The PDK used here is ASAP7 with modified .lib files: the timing, capacitance and power values were changed, while the .lef, .gds and wire RC files are unchanged. All results below are for the modified .lib, and differ from what the original PDK gives.

==> config.mk <==
export PLATFORM = asap7
export DESIGN_NAME = fir_block_sequencer
export DESIGN_NICKNAME = d
export VERILOG_FILES = /design/src/rtl/fir_pkg.sv /design/src/rtl/fir_round_sat.sv /design/src/rtl/fir_block_sequencer.sv
export SDC_FILE = /design/constraint.sdc
export NUM_CORES = 1
export LEC_CHECK = 0
export ABC_AREA = 1
export ABC_CLOCK_PERIOD_IN_PS = 332
export BUFFER_PORTS_ARGS = -buffer_cell BUFx2_ASAP7_75t_R
export CAP_MARGIN = 30
export CELL_PAD_IN_SITES_DETAIL_PLACEMENT = 0
export CELL_PAD_IN_SITES_GLOBAL_PLACEMENT = 1
export CORE_MARGIN = 1
export CORE_UTILIZATION = 35
export CORNER = TC
export DETAILED_ROUTE_END_ITERATION = 8
export PLACE_DENSITY_LB_ADDON = 0.1
export SLEW_MARGIN = 10
export SYNTH_ARGS = -nofsm -noshare
export SYNTH_HDL_FRONTEND = slang
export SYNTH_SLANG_ARGS = --single-unit
export TC_NLDM_LIB_FILES = /design/modified/asap7sc7p5t_AO_RVT_TT_nldm_211120.lib /design/modified/asap7sc7p5t_INVBUF_RVT_TT_nldm_220122.lib /design/modified/asap7sc7p5t_OA_RVT_TT_nldm_211120.lib /design/modified/asap7sc7p5t_SIMPLE_RVT_TT_nldm_211120.lib /design/modified/asap7sc7p5t_SEQ_RVT_TT_nldm_220123.lib
==> constraint.sdc <==
# times in ps, capacitances in fF
create_clock -name clkIn -period 332 [get_ports clkIn]
set_clock_uncertainty 10 [all_clocks]
set_input_delay 66.4 -clock clkIn [delete_from_list [all_inputs] [get_ports clkIn]]
set_output_delay 66.4 -clock clkIn [all_outputs]
set_load 0.5 [all_outputs]
==> src/rtl/fir_pkg.sv <==
// Shared definitions for the block FIR filter wrappers: data widths, the
// sequencer state encoding and the result round/saturate conversion.
package fir_pkg;

  localparam int SAMPLE_WIDTH = 16;
  localparam int RESULT_WIDTH = 32;

  typedef enum logic [1:0] {
    ST_IDLE  = 2'd0,
    ST_FIRE  = 2'd1,
    ST_WAIT  = 2'd2,
    ST_DRAIN = 2'd3
  } fir_state_e;

  // Round half up at bit (shift-1), arithmetic shift, clamp to the signed 16-bit range.
  function automatic logic [SAMPLE_WIDTH-1:0] round_sat(
    input logic [RESULT_WIDTH-1:0] r,
    input int unsigned             shift
  );
    logic signed [RESULT_WIDTH:0] ext;
    logic signed [RESULT_WIDTH:0] bias;
    logic signed [RESULT_WIDTH:0] t;
    logic [SAMPLE_WIDTH-1:0]      res;
    ext  = $signed({r[RESULT_WIDTH-1], r});
    bias = 33'sd1 <<< (shift - 32'd1);
    t    = (ext + bias) >>> shift;
    if (t > 33'sd32767) begin
      res = 16'h7FFF;
    end else if (t < -33'sd32768) begin
      res = 16'h8000;
    end else begin
      res = t[SAMPLE_WIDTH-1:0];
    end
    return res;
  endfunction

endpackage

==> src/rtl/fir_round_sat.sv <==
// Combinational conversion of one 32-bit filter accumulator into a rounded,
// saturated 16-bit output sample.
module fir_round_sat
  import fir_pkg::*;
#(
  parameter int unsigned SHIFT = 15
) (
  input  logic [RESULT_WIDTH-1:0] result_i,
  output logic [SAMPLE_WIDTH-1:0] sample_o
);

  assign sample_o = round_sat(result_i, SHIFT);

endmodule

==> src/rtl/fir_block_sequencer.sv <==
// Initiator-side sequencer for the block FIR filter: collects input samples
// into a block, starts the filter, waits for done and serialises the results.
module fir_block_sequencer
  import fir_pkg::*;
#(
  parameter int unsigned SAMPLES_NUM    = 4,
  parameter int unsigned SHIFT          = 15,
  parameter int unsigned TIMEOUT_CYCLES = 4096
) (
  input  logic                                clkIn,
  input  logic                                nResetIn,
  input  logic [SAMPLE_WIDTH-1:0]             sampleIn,
  input  logic                                sampleValidIn,
  output logic                                sampleReadyOut,
  output logic                                firStartOut,
  output logic [SAMPLE_WIDTH*SAMPLES_NUM-1:0] firDataOut,
  input  logic                                firBusyIn,
  input  logic                                firDoneIn,
  input  logic [RESULT_WIDTH*SAMPLES_NUM-1:0] firResultIn,
  output logic [SAMPLE_WIDTH-1:0]             resultOut,
  output logic                                resultValidOut,
  input  logic                                resultReadyIn,
  output logic                                errorOut
);

  localparam int DW = SAMPLE_WIDTH * SAMPLES_NUM;
  localparam int RW = RESULT_WIDTH * SAMPLES_NUM;
  localparam int CW = $clog2(SAMPLES_NUM + 1);
  localparam int LW = (SAMPLES_NUM > 1) ? $clog2(SAMPLES_NUM) : 1;
  localparam int TW = $clog2(TIMEOUT_CYCLES + 1);

  fir_state_e              state_q, state_d;
  logic [CW-1:0]           count_q, count_d;
  logic [DW-1:0]           collect_q, collect_d;
  logic [TW-1:0]           timer_q, timer_d;
  logic [RW-1:0]           results_q, results_d;
  logic [LW-1:0]           lane_q, lane_d;
  logic                    start_q, start_d;
  logic [SAMPLE_WIDTH-1:0] result_q, result_d;
  logic                    valid_q, valid_d;
  logic                    error_q, error_d;

  logic                    accept_s;
  logic [LW-1:0]           next_lane_s;
  logic [RESULT_WIDTH-1:0] conv_in_s;
  logic [SAMPLE_WIDTH-1:0] conv_out_s;

  assign sampleReadyOut = (count_q < CW'(SAMPLES_NUM));
  assign accept_s       = sampleValidIn && sampleReadyOut;

  // The single converter sees the MSB lane at capture time, otherwise the next lane to emit.
  assign next_lane_s = (lane_q == {LW{1'b0}}) ? {LW{1'b0}} : lane_q - LW'(1);
  assign conv_in_s   = (state_q == ST_WAIT) ? firResultIn[RW-1 -: RESULT_WIDTH]
                                            : results_q[next_lane_s*RESULT_WIDTH +: RESULT_WIDTH];

  fir_round_sat #(.SHIFT(SHIFT)) u_round_sat (
    .result_i (conv_in_s),
    .sample_o (conv_out_s)
  );

  always_comb begin
    state_d   = state_q;
    count_d   = count_q;
    collect_d = collect_q;
    timer_d   = timer_q;
    results_d = results_q;
    lane_d    = lane_q;
    start_d   = 1'b0;
    result_d  = result_q;
    valid_d   = valid_q;
    error_d   = error_q;

    if (accept_s) begin
      collect_d                   = collect_q << SAMPLE_WIDTH;
      collect_d[SAMPLE_WIDTH-1:0] = sampleIn;
      count_d                     = count_q + CW'(1);
    end else begin
      collect_d = collect_q;
    end

    case (state_q)
      ST_IDLE: begin
        if ((count_q == CW'(SAMPLES_NUM)) && !firBusyIn) begin
          state_d = ST_FIRE;
          start_d = 1'b1;
        end else begin
          state_d = ST_IDLE;
        end
      end
      ST_FIRE: begin
        count_d = {CW{1'b0}};
        timer_d = {TW{1'b0}};
        state_d = ST_WAIT;
      end
      ST_WAIT: begin
        timer_d = timer_q + TW'(1);
        if (firDoneIn) begin
          results_d = firResultIn;
          lane_d    = LW'(SAMPLES_NUM - 1);
          result_d  = conv_out_s;
          valid_d   = 1'b1;
          state_d   = ST_DRAIN;
        end else if (timer_q == TW'(TIMEOUT_CYCLES - 1)) begin
          error_d = 1'b1;
          state_d = ST_IDLE;
        end else begin
          state_d = ST_WAIT;
        end
      end
      ST_DRAIN: begin
        if (valid_q && resultReadyIn) begin
          if (lane_q == {LW{1'b0}}) begin
            valid_d = 1'b0;
            state_d = ST_IDLE;
          end else begin
            lane_d   = lane_q - LW'(1);
            result_d = conv_out_s;
          end
        end else begin
          state_d = ST_DRAIN;
        end
      end
      default: state_d = ST_IDLE;
    endcase
  end

  always_ff @(posedge clkIn or negedge nResetIn) begin
    if (!nResetIn) begin
      state_q   <= ST_IDLE;
      count_q   <= {CW{1'b0}};
      collect_q <= {DW{1'b0}};
      timer_q   <= {TW{1'b0}};
      results_q <= {RW{1'b0}};
      lane_q    <= {LW{1'b0}};
      start_q   <= 1'b0;
      result_q  <= {SAMPLE_WIDTH{1'b0}};
      valid_q   <= 1'b0;
      error_q   <= 1'b0;
    end else begin
      state_q   <= state_d;
      count_q   <= count_d;
      collect_q <= collect_d;
      timer_q   <= timer_d;
      results_q <= results_d;
      lane_q    <= lane_d;
      start_q   <= start_d;
      result_q  <= result_d;
      valid_q   <= valid_d;
      error_q   <= error_d;
    end
  end

  assign firStartOut    = start_q;
  assign firDataOut     = collect_q;
  assign resultOut      = result_q;
  assign resultValidOut = valid_q;
  assign errorOut       = error_q;

endmodule

==> asap7_excerpts/config.mk <==
# Some lines of asap7/config.mk
# The design's config.mk overrides what is set with ?=.
export DONT_USE_CELLS          = *x1p*_ASAP7* *xp*_ASAP7*
export DONT_USE_CELLS          += SDF* ICG*
export MIN_ROUTING_LAYER       ?= M2
export MIN_CLK_ROUTING_LAYER   ?= M4
export MAX_ROUTING_LAYER       ?= M7
==> asap7_excerpts/tech.lef <==
# Some lines of asap7/lef/asap7_tech_1x_201209.lef
LAYER M1
  TYPE ROUTING ;
  DIRECTION VERTICAL ;
  PITCH 0.036 ;
  WIDTH 0.018 ;
END M1
LAYER M2
  TYPE ROUTING ;
  DIRECTION HORIZONTAL ;
  WIDTH 0.018 ;
  PITCH 0.045 0.036 ;
END M2
LAYER M3
  TYPE ROUTING ;
  DIRECTION VERTICAL ;
  PITCH 0.036 ;
  WIDTH 0.018 ;
END M3
LAYER M4
  TYPE ROUTING ;
  DIRECTION HORIZONTAL ;
  PITCH 0.048 ;
  WIDTH 0.024 ;
END M4
LAYER M5
  TYPE ROUTING ;
  DIRECTION VERTICAL ;
  PITCH 0.048 ;
  WIDTH 0.024 ;
END M5
LAYER M6
  TYPE ROUTING ;
  DIRECTION HORIZONTAL ;
  PITCH 0.064 ;
  WIDTH 0.032 ;
END M6
LAYER M7
  TYPE ROUTING ;
  DIRECTION VERTICAL ;
  PITCH 0.064 ;
  WIDTH 0.032 ;
  TYPE ROUTING ;
  DIRECTION VERTICAL ;
END M7
# Some lines of asap7/lef/asap7sc7p5t_28_R_1x_220121a.lef
SITE asap7sc7p5t
  CLASS CORE ;
  SIZE 0.054 BY 0.270 ;
END asap7sc7p5t
==> asap7_excerpts/setRC.tcl <==
# Some lines of asap7/setRC.tcl
# Resistance in kohm and capacitance in fF, per um of wire. Final timing uses extracted values instead.
set_layer_rc -layer M2 -resistance 4.62311E-02 -capacitance 1.84542E-01
set_layer_rc -layer M3 -resistance 3.63251E-02 -capacitance 1.53955E-01
set_layer_rc -layer M4 -resistance 2.03083E-02 -capacitance 1.89434E-01
set_layer_rc -layer M5 -resistance 1.93005E-02 -capacitance 1.71593E-01
set_layer_rc -layer M6 -resistance 1.18619E-02 -capacitance 1.76146E-01
set_layer_rc -layer M7 -resistance 1.25311E-02 -capacitance 1.47030E-01
set_wire_rc -signal -resistance 3.23151E-02 -capacitance 1.73323E-01
set_wire_rc -clock -resistance 5.13971E-02 -capacitance 1.44549E-01
==> asap7_excerpts/modified/cells.lib <==
/* modified .lib (not the original values) */
/* Excerpt of the modified library that the flow read. It holds, for a selection of cell families,
   the type with the most total area after synthesis of the first run. It also covers part of the
   worst setup path after synthesis of the first run. Some of that path's arcs have their delay
   table, with only the index points near the path's slews and loads. The other tables are samples,
   cut to their first index points. All files have the units and conditions of the first. Other
   cells, attributes and tables are omitted. */
/* /design/modified/asap7sc7p5t_AO_RVT_TT_nldm_211120.lib (modified) */
library (asap7sc7p5t_AO_RVT_TT_nldm_211120) {
  delay_model : table_lookup;
  capacitive_load_unit (1,ff);
  leakage_power_unit : "1pW";
  time_unit : "1ps";
  voltage_unit : "1V";
  nom_voltage : 0.7;
  lu_table_template (delay_template_7x7_x1) {
    variable_1 : input_net_transition;
    variable_2 : total_output_net_capacitance;
  }
  power_lut_template (power_template_7x7_x1) {
    variable_1 : input_transition_time;
    variable_2 : total_output_net_capacitance;
  }
  cell (AO21x1_ASAP7_75t_R) {
    area : 0.08748;
    leakage_power () {
      value : 65.5198;
    }
    pin (Y) {
      direction : output;
      function : "(A1 * A2) + (B)";
      max_capacitance : 46.08;
      internal_power () {
        related_pin : "B";
        when : "(!A1 * !A2)";
        rise_power (power_template_7x7_x1) {
          index_1 ("5, 10");
          index_2 ("0.72, 1.44, 2.88");
          values ( \
            "0.0545789, 0.056768, 0.0585603", \
            "0.0523325, 0.054398, 0.0562561" \
          );
        }
      }
    }
    pin (A1) {
      direction : input;
      capacitance : 0.583826;
    }
    pin (A2) {
      direction : input;
      capacitance : 0.598521;
    }
    pin (B) {
      direction : input;
      capacitance : 0.599274;
    }
  }
  cell (AOI21x1_ASAP7_75t_R) {
    area : 0.11664;
    pin (Y) {
      direction : output;
      function : "(!A1 * !B) + (!A2 * !B)";
      max_capacitance : 23.04;
      timing () {
        related_pin : "A2";
        timing_sense : negative_unate;
        timing_type : combinational;
        cell_fall (delay_template_7x7_x1) {
          index_1 ("5, 10, 20");
          index_2 ("1.44, 2.88, 5.76");
          values ( \
            "6.54175, 9.27227, 14.6927", \
            "7.35187, 10.0893, 15.5107", \
            "8.81852, 11.6825, 17.1207" \
          );
        }
      }
    }
    pin (A1) {
      direction : input;
      capacitance : 1.16815;
    }
    pin (A2) {
      direction : input;
      capacitance : 1.01145;
    }
    pin (B) {
      direction : input;
      capacitance : 1.19109;
    }
  }
}
/* /design/modified/asap7sc7p5t_INVBUF_RVT_TT_nldm_220122.lib (modified) */
library (asap7sc7p5t_INVBUF_RVT_TT_nldm_211120) {
  lu_table_template (delay_template_7x7_x1) {
    variable_1 : input_net_transition;
    variable_2 : total_output_net_capacitance;
  }
  cell (BUFx2_ASAP7_75t_R) {
    area : 0.0729;
    leakage_power () {
      value : 129.605;
    }
    pin (Y) {
      direction : output;
      function : "A";
      max_capacitance : 92.16;
    }
    pin (A) {
      direction : input;
      capacitance : 0.571679;
    }
  }
  cell (BUFx6f_ASAP7_75t_R) {
    area : 0.1458;
    pin (Y) {
      direction : output;
      function : "A";
      max_capacitance : 184.32;
      timing () {
        related_pin : "A";
        timing_sense : positive_unate;
        timing_type : combinational;
        cell_fall (delay_template_7x7_x1) {
          index_1 ("20, 40");
          index_2 ("2.88, 5.76, 11.52");
          values ( \
            "22.7486, 25.1224, 29.154", \
            "29.1829, 31.6745, 35.8461" \
          );
        }
      }
    }
    pin (A) {
      direction : input;
      capacitance : 1.28707;
    }
  }
  cell (INVx1_ASAP7_75t_R) {
    area : 0.04374;
    leakage_power () {
      value : 57.2979;
    }
    pin (Y) {
      direction : output;
      function : "!A";
      max_capacitance : 46.08;
    }
    pin (A) {
      direction : input;
      capacitance : 0.706718;
    }
  }
  cell (INVx2_ASAP7_75t_R) {
    area : 0.05832;
    pin (Y) {
      direction : output;
      function : "!A";
      max_capacitance : 92.16;
      timing () {
        related_pin : "A";
        timing_sense : negative_unate;
        timing_type : combinational;
        cell_rise (delay_template_7x7_x1) {
          index_1 ("20, 40, 80");
          index_2 ("1.44, 2.88");
          values ( \
            "12.1778, 16.3011", \
            "16.3558, 22.0919", \
            "22.0274, 29.9669" \
          );
        }
      }
    }
    pin (A) {
      direction : input;
      capacitance : 1.3598;
    }
  }
}
/* /design/modified/asap7sc7p5t_OA_RVT_TT_nldm_211120.lib (modified) */
library (asap7sc7p5t_OA_RVT_TT_nldm_211120) {
  lu_table_template (delay_template_7x7_x1) {
    variable_1 : input_net_transition;
    variable_2 : total_output_net_capacitance;
  }
  cell (OAI21x1_ASAP7_75t_R) {
    area : 0.11664;
    leakage_power () {
      value : 72.8442;
    }
    pin (Y) {
      direction : output;
      function : "(!A1 * !A2) + (!B)";
      max_capacitance : 46.08;
      timing () {
        related_pin : "A2";
        timing_sense : negative_unate;
        timing_type : combinational;
        cell_fall (delay_template_7x7_x1) {
          index_1 ("10, 20, 40");
          index_2 ("0.72, 1.44, 2.88");
          values ( \
            "7.96083, 9.79437, 13.4059", \
            "9.67362, 11.7433, 15.5316", \
            "12.234, 14.7342, 19.1187" \
          );
        }
      }
    }
    pin (A1) {
      direction : input;
      capacitance : 0.845424;
    }
    pin (A2) {
      direction : input;
      capacitance : 0.723898;
    }
    pin (B) {
      direction : input;
      capacitance : 0.950524;
    }
  }
}
/* /design/modified/asap7sc7p5t_SIMPLE_RVT_TT_nldm_211120.lib (modified) */
library (asap7sc7p5t_SIMPLE_RVT_TT_nldm_211120) {
  lu_table_template (delay_template_7x7_x1) {
    variable_1 : input_net_transition;
    variable_2 : total_output_net_capacitance;
  }
  power_lut_template (power_template_7x7_x1) {
    variable_1 : input_transition_time;
    variable_2 : total_output_net_capacitance;
  }
  cell (AND2x2_ASAP7_75t_R) {
    area : 0.08748;
    leakage_power () {
      value : 103.352;
    }
    pin (Y) {
      direction : output;
      function : "(A * B)";
      max_capacitance : 92.16;
      timing () {
        related_pin : "A";
        timing_sense : positive_unate;
        timing_type : combinational;
        cell_rise (delay_template_7x7_x1) {
          index_1 ("5, 10, 20");
          index_2 ("1.44, 2.88");
          values ( \
            "15.5011, 18.3594", \
            "16.4673, 19.3171", \
            "18.3089, 21.1538" \
          );
        }
      }
    }
    pin (A) {
      direction : input;
      capacitance : 0.555825;
    }
    pin (B) {
      direction : input;
      capacitance : 0.60527;
    }
  }
  cell (NAND2x1_ASAP7_75t_R) {
    area : 0.08748;
    leakage_power () {
      value : 89.4108;
    }
    pin (Y) {
      direction : output;
      function : "(!A) + (!B)";
      max_capacitance : 46.08;
      timing () {
        related_pin : "B";
        timing_sense : negative_unate;
        timing_type : combinational;
        cell_rise (delay_template_7x7_x1) {
          index_1 ("10, 20");
          index_2 ("0.72, 1.44");
          values ( \
            "11.1782, 14.4855", \
            "14.6392, 18.4579" \
          );
        }
      }
    }
    pin (A) {
      direction : input;
      capacitance : 0.821852;
    }
    pin (B) {
      direction : input;
      capacitance : 0.821975;
    }
  }
  cell (NOR2x1_ASAP7_75t_R) {
    area : 0.08748;
    leakage_power () {
      value : 68.9328;
    }
    pin (Y) {
      direction : output;
      function : "(!A * !B)";
      max_capacitance : 46.08;
      internal_power () {
        related_pin : "B";
        rise_power (power_template_7x7_x1) {
          index_1 ("5, 10");
          index_2 ("0.72, 1.44, 2.88");
          values ( \
            "0.228081, 0.232551, 0.235763", \
            "0.22085, 0.227728, 0.229636" \
          );
        }
      }
    }
    pin (A) {
      direction : input;
      capacitance : 0.761034;
    }
    pin (B) {
      direction : input;
      capacitance : 0.773057;
    }
  }
  cell (NOR3x1_ASAP7_75t_R) {
    area : 0.16038;
    pin (Y) {
      direction : output;
      function : "(!A * !B * !C)";
      max_capacitance : 46.08;
      timing () {
        related_pin : "C";
        timing_sense : negative_unate;
        timing_type : combinational;
        cell_fall (delay_template_7x7_x1) {
          index_1 ("10, 20");
          index_2 ("1.44, 2.88");
          values ( \
            "9.92508, 13.036", \
            "12.0764, 15.1302" \
          );
        }
      }
    }
    pin (A) {
      direction : input;
      capacitance : 1.00004;
    }
    pin (B) {
      direction : input;
      capacitance : 0.97144;
    }
    pin (C) {
      direction : input;
      capacitance : 0.938752;
    }
  }
  cell (OR3x1_ASAP7_75t_R) {
    area : 0.08748;
    leakage_power () {
      value : 98.7865;
    }
    pin (Y) {
      direction : output;
      function : "(A) + (B) + (C)";
      max_capacitance : 46.08;
      timing () {
        related_pin : "A";
        timing_sense : positive_unate;
        timing_type : combinational;
        cell_rise (delay_template_7x7_x1) {
          index_1 ("5, 10");
          index_2 ("0.72, 1.44, 2.88");
          values ( \
            "14.9013, 18.3288, 24.8424", \
            "16.778, 20.1991, 26.723" \
          );
        }
      }
    }
    pin (A) {
      direction : input;
      capacitance : 0.621084;
    }
    pin (B) {
      direction : input;
      capacitance : 0.580715;
    }
    pin (C) {
      direction : input;
      capacitance : 0.581015;
    }
  }
  cell (TIEHIx1_ASAP7_75t_R) {
    area : 0.04374;
    leakage_power () {
      value : 0.797918;
    }
    pin (H) {
      direction : output;
      function : "1";
    }
  }
  cell (XOR2x2_ASAP7_75t_R) {
    area : 0.16038;
    leakage_power () {
      value : 177.078;
    }
    pin (Y) {
      direction : output;
      function : "(A * !B) + (!A * B)";
      max_capacitance : 92.16;
      timing () {
        related_pin : "A";
        timing_sense : positive_unate;
        timing_type : combinational;
        when : "!B";
        cell_rise (delay_template_7x7_x1) {
          index_1 ("5, 10");
          index_2 ("1.44, 2.88");
          values ( \
            "17.6939, 20.6948", \
            "18.6205, 21.6193" \
          );
        }
      }
    }
    pin (A) {
      direction : input;
      capacitance : 0.994504;
    }
    pin (B) {
      direction : input;
      capacitance : 1.04979;
    }
  }
}
/* /design/modified/asap7sc7p5t_SEQ_RVT_TT_nldm_220123.lib (modified) */
library (asap7sc7p5t_SEQ_RVT_TT_nldm_220123) {
  lu_table_template (delay_template_7x7) {
    variable_1 : input_net_transition;
    variable_2 : total_output_net_capacitance;
  }
  power_lut_template (passive_power_template_7x1) {
    variable_1 : input_transition_time;
  }
  cell (DFFASRHQNx1_ASAP7_75t_R) {
    area : 0.37908;
    leakage_power () {
      value : 225.073;
    }
    pin (QN) {
      direction : output;
      function : "IQN";
      max_capacitance : 46.08;
      timing () {
        related_pin : "CLK";
        timing_sense : non_unate;
        timing_type : rising_edge;
        cell_fall (delay_template_7x7) {
          index_1 ("5, 10, 20");
          index_2 ("5.76, 11.52, 23.04");
          values ( \
            "76.613, 97.147, 133.985", \
            "78.2558, 98.7943, 135.629", \
            "81.4508, 101.991, 138.826" \
          );
        }
      }
    }
    pin (CLK) {
      direction : input;
      capacitance : 0.439754;
      internal_power () {
        when : "(!D * !RESETN * !SETN * !QN)";
        rise_power (passive_power_template_7x1) {
          index_1 ("5, 10, 20");
          values ( \
            "0.18958, 0.187517, 0.184052" \
          );
        }
      }
    }
    pin (D) {
      direction : input;
      capacitance : 0.533595;
    }
    pin (RESETN) {
      direction : input;
      capacitance : 0.7028;
    }
    pin (SETN) {
      direction : input;
      capacitance : 1.02548;
    }
    ff (IQN,IQNN) {
      clear : "!SETN";
      clocked_on : "CLK";
      next_state : "!D";
      preset : "!RESETN";
    }
  }
}
# results with the modified .lib
== Use of the excerpt's cells after synthesis of the first run ==
{| class="wikitable"
|+ Instances and area
! cell !! number !! total area (um2)
|-
| DFFASRHQNx1 || 157 || 59.516
|-
| NOR2x1 || 220 || 19.246
|-
| AO21x1 || 145 || 12.685
|-
| AOI21x1 || 58 || 6.765
|-
| INVx1 || 149 || 6.517
|-
| NOR3x1 || 21 || 3.368
|-
| BUFx2 || 34 || 2.479
|-
| OAI21x1 || 14 || 1.633
|-
| NAND2x1 || 18 || 1.575
|-
| BUFx6f || 10 || 1.458
|-
| AND2x2 || 11 || 0.962
|-
| XOR2x2 || 6 || 0.962
|-
| INVx2 || 4 || 0.233
|-
| OR3x1 || 2 || 0.175
|-
| TIEHIx1 || 1 || 0.044
|-
| other types (19) || 55 || 6.444
|-
| total || 905 || 124.061
|}

== Slew, load and delay along the worst setup path after synthesis of the first run ==
Ideal clock, no wire load.

* Kind: flip-flop to flip-flop
* Launch clock arrival: 0.0 ps

{| class="wikitable"
|+ Arcs
! cell !! timing arc !! edges !! input slew (ps) !! fanout !! load capacitance (fF) !! arc delay (ps) !! output arrival (ps)
|-
| DFFASRHQNx1 || CLK to QN || rise to fall || 0.0 || 7 || 6.54 || 77.7 || 77.7
|-
| INVx2 || A to Y || fall to rise || 58.2 || 3 || 2.73 || 24.9 || 102.7
|-
| NOR2x2 || B to Y || rise to fall || 28.7 || 9 || 9.52 || 18.1 || 120.8
|-
| BUFx6f || A to Y || fall to fall || 23.6 || 10 || 10.79 || 29.9 || 150.6
|-
| AOI21x1 || B to Y || fall to rise || 18.3 || 2 || 1.61 || 11.9 || 162.5
|-
| AOI21x1 || A2 to Y || rise to fall || 15.7 || 3 || 2.43 || 10.1 || 172.7
|-
| NAND2x1 || A to Y || fall to rise || 14.2 || 1 || 0.77 || 15.2 || 187.9
|-
| NOR2x1 || B to Y || rise to fall || 16.4 || 3 || 3.59 || 13.0 || 200.9
|-
| NAND2x1 || B to Y || fall to rise || 19.2 || 1 || 0.90 || 15.3 || 216.2
|-
| NOR3x1 || C to Y || rise to fall || 16.5 || 2 || 1.73 || 12.0 || 228.1
|-
| NOR2x1 || A to Y || fall to rise || 14.2 || 3 || 2.52 || 12.0 || 240.1
|-
| BUFx4f || A to Y || rise to rise || 16.5 || 10 || 7.24 || 26.9 || 267.0
|-
| OAI21x1 || A2 to Y || rise to fall || 21.4 || 1 || 1.01 || 10.7 || 277.7
|-
| AOI21x1 || A2 to Y || fall to rise || 11.9 || 1 || 0.53 || 7.5 || 285.2
|}

* Arrival time: 285.2 ps
* Data required time: 304.2 ps
* Path slack: 18.9 ps

# results with the modified .lib
==> flow_summary.json, run 1 <==
{
  "grt_max_degree": 51,
  "synth_warnings": 1,
  "slew_viol_final": 0,
  "drive_gt1_share_pct": 33.57,
  "leakage_nw": 91.39,
  "reg2reg_setup_slack_ps": 12,
  "finalHoldViolations": 0,
  "start_util_pct": 35.44,
  "wl_mm": 2.803,
  "final.min_clock_period_ps": 320.5,
  "avgViaCountPerCell": 5.774,
  "overflow": 0,
  "cp.arrival_ps": 388,
  "die_h_um": 20.83,
  "synth.yosys.seq_area_share_pct": 47.97,
  "max_clock_freq_ghz": 3.120,
  "cp-start-kind": "flop",
  "crit_path_max_incr_delay_ps": 76,
  "period_share_pct": 96.53,
  "cts-htree-levels": 4,
  "via_count": 9089,
  "synth_area_leaders": "DFFASRHQNx1, NOR2x1, AO21x1, AOI21x1, INVx1",
  "core_region_area_um2": 350.1,
  "hold_path.class": "in -> async",
  "grt_usage_pct": 8.094,
  "pin_count": 234,
  "syn_area_um2": 124.1,
  "drc": 0,
  "clk_latency_ps": 99,
  "area_growth_pct": 34.38,
  "critPathRequiredTime_ps": 400,
  "setup_violations": 0,
  "status": "finished clean",
  "ant_nets": 0,
  "clk_pin_slew_ps": 18,
  "worst_slew_pin_slew_ps": 133.5,
  "cts.sinks": 157,
  "portBuffers": 177,
  "cts_tree": "built",
  "drt_iter0_drc": 179,
  "synth_cells": 905,
  "synth.most_common_cell": "NOR2x1",
  "dieArea_um2": 433.8,
  "relSlewSlack_pct": 58.29,
  "yosysTopAreaCell": "DFFASRHQNx1",
  "path_class": "reg -> reg",
  "path_max_fanout": 7,
  "die_w_um": 20.83,
  "num_rows": 69,
  "antenna_cells": 0,
  "layout.nets": 1573,
  "power.density_nw_per_um2": 17470,
  "grt_pass1_wl_mm": 4.410,
  "root_buffer": "BUFx4",
  "crit_chain": "INVx2 -> NOR2x2 -> BUFx6f -> AOI21x1 -> AOI21x1 -> NAND2x1 -> NOR2x1 -> NAND2x1 -> NOR3x1 -> NOR3x1 -> NOR2x2 -> BUFx6f -> AOI21x1",
  "r2r_end": "resultOut[10]",
  "synth_cell_types": 34,
  "p_total_mw": 2.912,
  "synth.top_cell.area_share_pct": 47.97,
  "synthTopCellsByCount": "NOR2x1, DFFASRHQNx1, INVx1",
  "setup.worst_path.end_class": "flop",
  "rsz0062_at_grt": "true",
  "tns_ps": 0,
  "max_cap_viol_count": 0,
  "crit_top_cell": "AOI21x1",
  "cts_made_buffers": 17,
  "ys.flop_type": "DFFASRHQNx1",
  "r2r_cells": 13,
  "hpwl_mm": 2.023,
  "ys_ff_latch": 157,
  "syn_avg_cell_area_um2": 0.1371,
  "grt_pass1_vias": 8854,
  "cp_slowest_cell": "DFFASRHQNx1",
  "reg2reg_from": "state_q[0]",
  "dr.pass1.iters": 3,
  "gp_congestion": 0.5619,
  "irDropWorstVdd_v": 0.005169,
  "wl_per_cell_um": 1.781,
  "clock_path_buffers": 2,
  "synthArstFlopShare_pct": 100.0,
  "fillers": 2016
}
-- how the worst max path moves through the flow --
stage	cells after the start	from	slack, ps	to
2_1_floorplan	13	state_q[0]	19	resultOut[10]
3_3_place_gp	13	state_q[1]	9	resultOut[14]
3_5_place_dp	13	state_q[1]	9	resultOut[14]
4_1_cts	13	state_q[1]	3	resultOut[14]
5_1_grt	13	state_q[0]	-2	resultOut[11]
6_report	13	state_q[0]	12	resultOut[10]
-- power by group --
part / internal (mW) / switching (mW)
Sequential: 0.635 / 0.167
Combinational: 0.665 / 1.03
Clock: 0.182 / 0.232
-- stage by stage --
| stage | setup WS (ps) | instance area (um^2) | util, % | cells | hold WS [ps] |
|---|---|---|---|---|---|
| after global placement | 9.297 | 147.6 | 42.15 | 1363 | 49.06 |
| after floorplan | 18.95 | 130.9 | - | 1061 | 36.30 |
| after global routing | -2.223 | 166.7 | 47.62 | 1574 | 0.1678 |
| after CTS | 2.577 | 163.8 | 46.79 | 1549 | 3.255 |
| final | 11.53 | 166.7 | 47.62 | 1574 | 4.703 |
| after detailed placement | 9.235 | 147.6 | 42.15 | 1363 | 48.97 |
-- logic make-up after synthesis --
family	count (synthesis)	synth area share, %
AO/OA/AOI/OAI	239	19.03
XOR/XNOR	6	0.7756
buffers and inverters	206	9.261
flip-flops	157	47.97
other	1	0.03526
AND/OR/NAND/NOR	296	22.93
-- final cells by class --
| cell class | instances | area, um^2 | area share (%) |
|---|---|---|---|
| sequential | 157 | 59.52 | 35.70 |
| multi-input combinational | 543 | 53.52 | 32.11 |
| timing repair buffer | 390 | 30.66 | 18.39 |
| inverter | 157 | 7.115 | 4.268 |
| tie | 157 | 6.867 | 4.119 |
| clock buffer | 21 | 4.097 | 2.458 |
| tap | 138 | 4.024 | 2.414 |
| clock inverter | 11 | 0.9040 | 0.5422 |
-- cell usage in the layout, fill, tap and decap left out --
master / instances
INVx2: 6
AO32x1: 2
DFFASRHQNx1: 157
BUFx4: 2
BUFx10: 19
NAND2x1: 17
INVx3: 8
OR2x2: 1
INVx4: 4
BUFx3: 38
AO22x1: 1
INVx1: 147
AO31x2: 1
AND5x1: 1
OR3x1: 2
AOI21x1: 58
XOR2x2: 6
AND4x1: 2
NOR3x1: 20
INVx5: 3
BUFx2: 330
NOR2x1: 220
AOI22x1: 2
TIEHIx1: 157
OAI21x1: 14
AND2x2: 11
BUFx8: 3
OA21x2: 15
NAND2x2: 3
NAND3x1: 2
NOR2x2: 7
AND3x1: 9
AO21x2: 3
BUFx6f: 19
NOR3x2: 3
AO21x1: 143
-- metal layers --
metal	wire length (um)	global-route usage, %
M2	1108	17.47
M6	0	0
M5	112	2.784
M3	1343	15.97
M7	0	0
M4	238	3.534
-- critical path: cells and delay by family (launching register included) --
family	cells	cell delay [ps]
simple gates	7	102
buf+inv	3	82
flops	1	76
compound gates	3	27
-- sequential cells by signal, summed over array words and instances (netlist names), 2 cells and up --
| name | count |
|---|---|
| timer_q | 13 |
| resultOut | 16 |
| firDataOut | 64 |
| count_q | 3 |
| lane_q | 2 |
| state_q | 2 |
| results_q | 54 |
-- what timing repair did --
action,4_1_cts,5_1_grt
setup endpoints to repair,0,15
hold buffers,154,0
endpoints found under the hold margin,112,0
gates resized for setup,0,12
setup buffers,0,23
Power figures use the tool's default switching activity.
==> inputs of run 2 (changes only) <==
--- a/config.mk
+++ b/config.mk
@@ -15,9 +15,11 @@
 export CORE_UTILIZATION = 35
 export CORNER = TC
 export DETAILED_ROUTE_END_ITERATION = 8
+export HOLD_SLACK_MARGIN = 12.0
 export PLACE_DENSITY_LB_ADDON = 0.1
 export SLEW_MARGIN = 10
 export SYNTH_ARGS = -nofsm -noshare
 export SYNTH_HDL_FRONTEND = slang
 export SYNTH_SLANG_ARGS = --single-unit
 export TC_NLDM_LIB_FILES = /design/modified/asap7sc7p5t_AO_RVT_TT_nldm_211120.lib /design/modified/asap7sc7p5t_INVBUF_RVT_TT_nldm_220122.lib /design/modified/asap7sc7p5t_OA_RVT_TT_nldm_211120.lib /design/modified/asap7sc7p5t_SIMPLE_RVT_TT_nldm_211120.lib /design/modified/asap7sc7p5t_SEQ_RVT_TT_nldm_220123.lib
+export TNS_END_PERCENT = 20
# results with the modified .lib
==> run 2 against run 1 <==
Net effect:
- cell area grew 3.6%
- sequential power is essentially flat
- power up 2.7%
- via count grew 3.5%
- critical path depth stayed put
- clock-buffer cell count unchanged
- global-route usage is 0.21 points higher
- sequential share of layout area fell by 1.2 points
- largest power group unchanged
==> flow_summary.json, run 2 (synthesis gave the netlist of run 1 again) <==
{
  "drive_gt1_share_pct": 37.11,
  "status": "finished clean",
  "slew_viol_final": 0,
  "overflow": 0,
  "path_max_fanout": 8,
  "grt_pass1_vias": 9206,
  "root_buffer": "BUFx4",
  "final.min_clock_period_ps": 324.3,
  "path_class": "reg -> reg",
  "final_util_pct": 49.33,
  "multi_input_area_um2": 53.29,
  "wl_mm": 2.877,
  "setup_violations": 0,
  "num_rows": 69,
  "placed_cell_area_um2": 147.6,
  "period_share_pct": 97.67,
  "critPathBufInv": 4,
  "final_cell_mix": "BUFx2, NOR2x1, DFFASRHQNx1, TIEHIx1, INVx1",
  "leakage_nw": 97.48,
  "rsz0062_at_grt": "true",
  "cts.sinks": 157,
  "clk_pin_slew_ps": 19,
  "cp.arrival_ps": 391,
  "cp-start-kind": "flop",
  "max_clock_freq_ghz": 3.084,
  "ant_nets": 0,
  "p_comb_share_pct": 59.5,
  "pin_count": 234,
  "crit_chain": "INVx2 -> NOR2x2 -> BUFx6f -> BUFx3 -> AOI21x1 -> AO21x1 -> NOR2x1 -> NAND3x1 -> NOR3x1 -> NOR3x1 -> NOR2x2 -> BUFx6f -> AOI21x1",
  "setup.worst_path.end_class": "flop",
  "p_int_mw": 1.535,
  "grt_max_degree": 51,
  "grt_pass1_wl_mm": 4.543,
  "p_sw_mw": 1.456,
  "crit_family": "buffers and inverters",
  "dpl_worst_slack_ps": 9.235,
  "clock_path_buffers": 2,
  "finalHoldViolations": 0,
  "power.density_nw_per_um2": 17320,
  "die_h_um": 20.83,
  "dieArea_um2": 433.8,
  "layout.nets": 1654,
  "grt_usage_pct": 8.306,
  "dr.pass1.iters": 3,
  "clock_power_share_pct": 13.8,
  "cts_made_buffers": 17,
  "portBuffers": 177,
  "clk_latency_ps": 98,
  "critPathRequiredTime_ps": 399,
  "wl_per_cell_um": 1.738,
  "worst_slack_ps": 7.729,
  "cp_slowest_cell": "DFFASRHQNx1",
  "area_growth_pct": 39.19,
  "final_common_cell": "BUFx2",
  "irDropWorstVdd_v": 0.005192,
  "hpwl_mm": 2.023,
  "die_w_um": 20.83,
  "core_region_area_um2": 350.1,
  "stdcell_count": 1655,
  "gp_congestion": 0.5619,
  "regArea_um2": 59.52,
  "via_count": 9410,
  "cts-htree-levels": 4,
  "worst_slew_pin_slew_ps": 175.8,
  "hold_path.class": "in -> reg",
  "antenna_cells": 0,
  "fin_area_um2": 172.7,
  "dpl.cell_count": 1363,
  "avgViaCountPerCell": 5.686,
  "max_cap_viol_count": 0,
  "swShare_pct": 48.66,
  "holdWs_ps": 16.92,
  "largest_reg_flops": 64,
  "start_util_pct": 35.44,
  "fillers": 2030,
  "cts_tree": "built",
  "drc": 0,
  "relSlewSlack_pct": 45.07,
  "pwr-share-seq_pct": 26.8,
  "crit_path_max_incr_delay_ps": 76,
  "drt_iter0_drc": 173
}
run 2: cell types whose count changed in the layout (fill, tap and decap cells not counted), sizes merged:
cell,change
BUF,+83
NOR2,-2
run 2: per-stage QoR:
step           power, mW  TNS (ps)
2_1_floorplan      2.082         0
3_3_place_gp       2.406         0
3_5_place_dp       2.409         0
4_1_cts            2.930         0
5_1_grt            3.165    -48.32
6_report           2.991         0
run 2: what timing repair did:
item / CTS / global route
hold buffers: 231 / 3
setup buffers: 0 / 26
gates resized for setup: 0 / 14
setup endpoints to repair: 0 / 33
endpoints found under the hold margin: 125 / 3
run 2: path summary, 6_finish.rpt:
kind,from,end,slack (ps),cells past startpoint
setup / recovery,state_q[0],resultOut[5],8,13
hold / removal,firResultIn[127],resultOut[14],17,7
setup reg to reg,state_q[0],resultOut[5],8,13
hold reg to reg,resultOut[10],resultOut[10],50,3
max in group asynchronous,nResetIn,results_q[49],213,3
min in group asynchronous,nResetIn,firDataOut[49],19,3
run 2: power by group through the flow:
stage | Combinational (mW) | Clock (mW) | Sequential, mW
2_1_floorplan | 1.29 | 0 | 0.789
3_3_place_gp | 1.60 | 0 | 0.811
3_5_place_dp | 1.60 | 0 | 0.810
4_1_cts | 1.70 | 0.422 | 0.803
5_1_grt | 1.91 | 0.441 | 0.817
6_report | 1.78 | 0.411 | 0.801
run 2: area by class of cell:
cell class                 count  area share (%)
clock buffer                  21           2.373
timing repair buffer         473           21.35
multi-input combinational    541           30.86
tie                          157           3.977
clock inverter                11          0.5235
inverter                     157           4.120
sequential                   157           34.46
tap                          138           2.330
run 2: per-layer routing:
| layer | part of all wire [%] | vias up | routed length, um | track usage [%] |
|---|---|---|---|---|
| M7 | 0 | - | 0 | 0 |
| M6 | 0 | 0 | 0 | 0 |
| M5 | 3.5 | 0 | 102 | 2.643 |
| M4 | 8.5 | 101 | 244 | 3.534 |
| M3 | 49 | 373 | 1401 | 16.67 |
| M2 | 39 | 5089 | 1128 | 17.87 |
| M1 | - | 3847 | - | - |
run 2: tightest hold or removal path: cells and delay by family:
kind                   cells  cell delay (ps)
buffers and inverters      2               22
AO/OA/AOI/OAI              1               20
AND/OR/NAND/NOR            4               30
==> inputs of run 3 (changes only) <==
--- a/config.mk
+++ b/config.mk
@@ -16,7 +16,7 @@
 export CORNER = TC
 export DETAILED_ROUTE_END_ITERATION = 8
 export HOLD_SLACK_MARGIN = 12.0
-export PLACE_DENSITY_LB_ADDON = 0.1
+export PLACE_DENSITY = 0.78
 export SLEW_MARGIN = 10
 export SYNTH_ARGS = -nofsm -noshare
 export SYNTH_HDL_FRONTEND = slang
# results with the modified .lib
==> run 3 against run 2 <==
Net effect:
- critical path depth down 1
- worst setup slack improved by 3.0 ps
- sequential power about the same
- first-iteration DRC count grew 10%
- fmax is 0.94% higher
- cell area up 0.13%
- global-route usage about the same
- core utilization increased by 0.067 points
- cell count fell by 0.24%
- hold slack got worse by 0.56 ps
- clock power is 6.3% higher
- die area unchanged
- critical path type unchanged
- largest cell class unchanged
==> flow_summary.json, run 3 (synthesis gave the netlist of run 1 again) <==
{
  "crit_family": "buffers and inverters",
  "clock_path_buffers": 2,
  "r2r_cells": 12,
  "layout.nets": 1650,
  "cts_tree": "built",
  "hp-start": "firResultIn[119]",
  "leakage_nw": 96.00,
  "worst_slack_ps": 10.76,
  "antenna_cells": 0,
  "finalHoldViolations": 0,
  "slew_viol_final": 0,
  "die_w_um": 20.83,
  "crit_chain": "NAND2x2 -> BUFx6f -> NOR2x1 -> AOI21x1 -> INVx2 -> NOR3x2 -> INVx2 -> NOR3x1 -> AO31x2 -> NOR2x2 -> BUFx6f -> AOI21x1",
  "relSlewSlack_pct": 45.83,
  "start_util_pct": 35.44,
  "grt_usage_pct": 8.301,
  "largest_reg_flops": 64,
  "portBuffers": 177,
  "max_clock_freq_ghz": 3.113,
  "via_count": 9708,
  "die_h_um": 20.83,
  "fillers": 1793,
  "dr.pass1.iters": 3,
  "cp.arrival_ps": 389,
  "max_cap_viol_count": 0,
  "holdWs_ps": 16.36,
  "overflow": 0,
  "cts.sinks": 157,
  "drive_gt1_share_pct": 36.68,
  "critPathRequiredTime_ps": 399,
  "cp-start-kind": "flop",
  "dieArea_um2": 433.8,
  "clk_latency_ps": 97,
  "cts_made_buffers": 17,
  "period_share_pct": 96.76,
  "status": "finished clean",
  "ant_nets": 0,
  "reg2reg_from": "state_q[0]",
  "reg2reg_setup_slack_ps": 11,
  "final.min_clock_period_ps": 321.2,
  "gp_congestion": 0.5505,
  "core_region_area_um2": 350.1,
  "hold_path_depth": 6,
  "drt_iter0_drc": 191,
  "irDropWorstVdd_v": 0.004758,
  "path_class": "reg -> reg",
  "dpl_worst_slack_ps": -0.8324,
  "cp_slowest_cell": "DFFASRHQNx1",
  "hold_path.class": "in -> reg",
  "setup.worst_path.end_class": "flop",
  "hpwl_mm": 2.023,
  "setup_violations": 0,
  "grt_pass1_wl_mm": 4.585,
  "pin_count": 234,
  "wl_per_cell_um": 1.811,
  "root_buffer": "BUFx4",
  "worst_slew_pin_slew_ps": 173.3,
  "critPathLaunch": "state_q[0]",
  "final_cell_mix": "BUFx2, NOR2x1, DFFASRHQNx1, TIEHIx1, INVx1",
  "final_common_cell": "BUFx2",
  "grt_pass1_vias": 9085,
  "clk_pin_slew_ps": 20,
  "drc": 0,
  "power.density_nw_per_um2": 17190,
  "critPathBufInv": 4,
  "area_growth_pct": 39.38,
  "rsz0062_at_grt": "false",
  "wl_mm": 2.990,
  "grt_max_degree": 60,
  "avgViaCountPerCell": 5.880,
  "r2r_end": "resultOut[3]",
  "crit_path_max_incr_delay_ps": 78,
  "hold_end": "resultOut[8]",
  "cts-htree-levels": 4,
  "num_rows": 69,
  "path_max_fanout": 8
}
==> run 3: changes by cell type in the layout (fill, tap and decap cells not counted), sizes merged <==
cell     change
BUF         -11
CKINVDC      +4
NOR2         +4
INV          -1
==> run 3: worst max-delay path by stage <==
stage	slack, ps	to	cells after the start
after global placement	0.4	results_q[60]	7
after floorplan	19	resultOut[10]	13
after CTS	0.5	resultOut[13]	13
after global routing	1	resultOut[3]	12
after detailed placement	-0.8	results_q[60]	7
final	11	resultOut[3]	12
==> run 3: worst reg2reg max path, stage delays in order (launching register included) <==
cell and delay (ps):
DFFASRHQNx1 78, NAND2x2 41, BUFx6f 31, NOR2x1 10, AOI21x1 15, INVx2 18
NOR3x2 11, INVx2 11, NOR3x1 13, AO31x2 17, NOR2x2 12, BUFx6f 26
AOI21x1 9
==> run 3: layer usage <==
layer,track usage [%],routed length (um)
M7,0,0
M6,0,0
M5,1.837,69
M4,4.029,372
M3,16.67,1451
M2,18.08,1097
==> run 3: final cells by class <==
| class | instances | area, um^2 | area share (%) |
|---|---|---|---|
| clock buffer | 19 | 3.747 | 2.167 |
| clock inverter | 13 | 2.274 | 1.315 |
| inverter | 157 | 7.115 | 4.115 |
| multi-input combinational | 545 | 53.68 | 31.05 |
| sequential | 157 | 59.52 | 34.42 |
| tap | 138 | 4.024 | 2.327 |
| tie | 157 | 6.867 | 3.971 |
| timing repair buffer | 464 | 35.63 | 20.61 |
| timing repair inverter | 1 | 0.05832 | 0.03373 |
==> run 3: per-stage QoR <==
| step | instance area [um^2] | instances | setup TNS (ps) | util (%) | total power, mW |
|---|---|---|---|---|---|
| final | 172.9 | 1651 | 0 | 49.39 | 2.972 |
| after global routing | 172.9 | 1651 | 0 | 49.39 | 3.129 |
| after CTS | 169.7 | 1620 | 0 | 48.48 | 2.905 |
| after detailed placement | 146.7 | 1356 | -2.770 | 41.90 | 2.377 |
| after global placement | 146.7 | 1356 | 0 | 41.90 | 2.364 |
| after floorplan | 130.9 | 1061 | 0 | - | 2.082 |
==> run 3: timing repair <==
item                                    in CTS  in global routing
hold endpoints to repair                   135                  6
pin swaps                                    2                  5
setup buffers                                3                 19
endpoints found under the setup margin      42                 32
hold buffers                               228                  6
resized for setup                            1                 14
cloned                                       1                  6
==> run 3: report_power, final <==
group / internal (mW) / total [mW] / switching (mW) / leakage, nW
combinational: 0.673 / 1.73 / 1.06 / 68.0
clock: 0.175 / 0.437 / 0.262 / 7.33
sequential: 0.634 / 0.804 / 0.170 / 20.6
total: 1.48 / 2.97 / 1.49 / 96.0
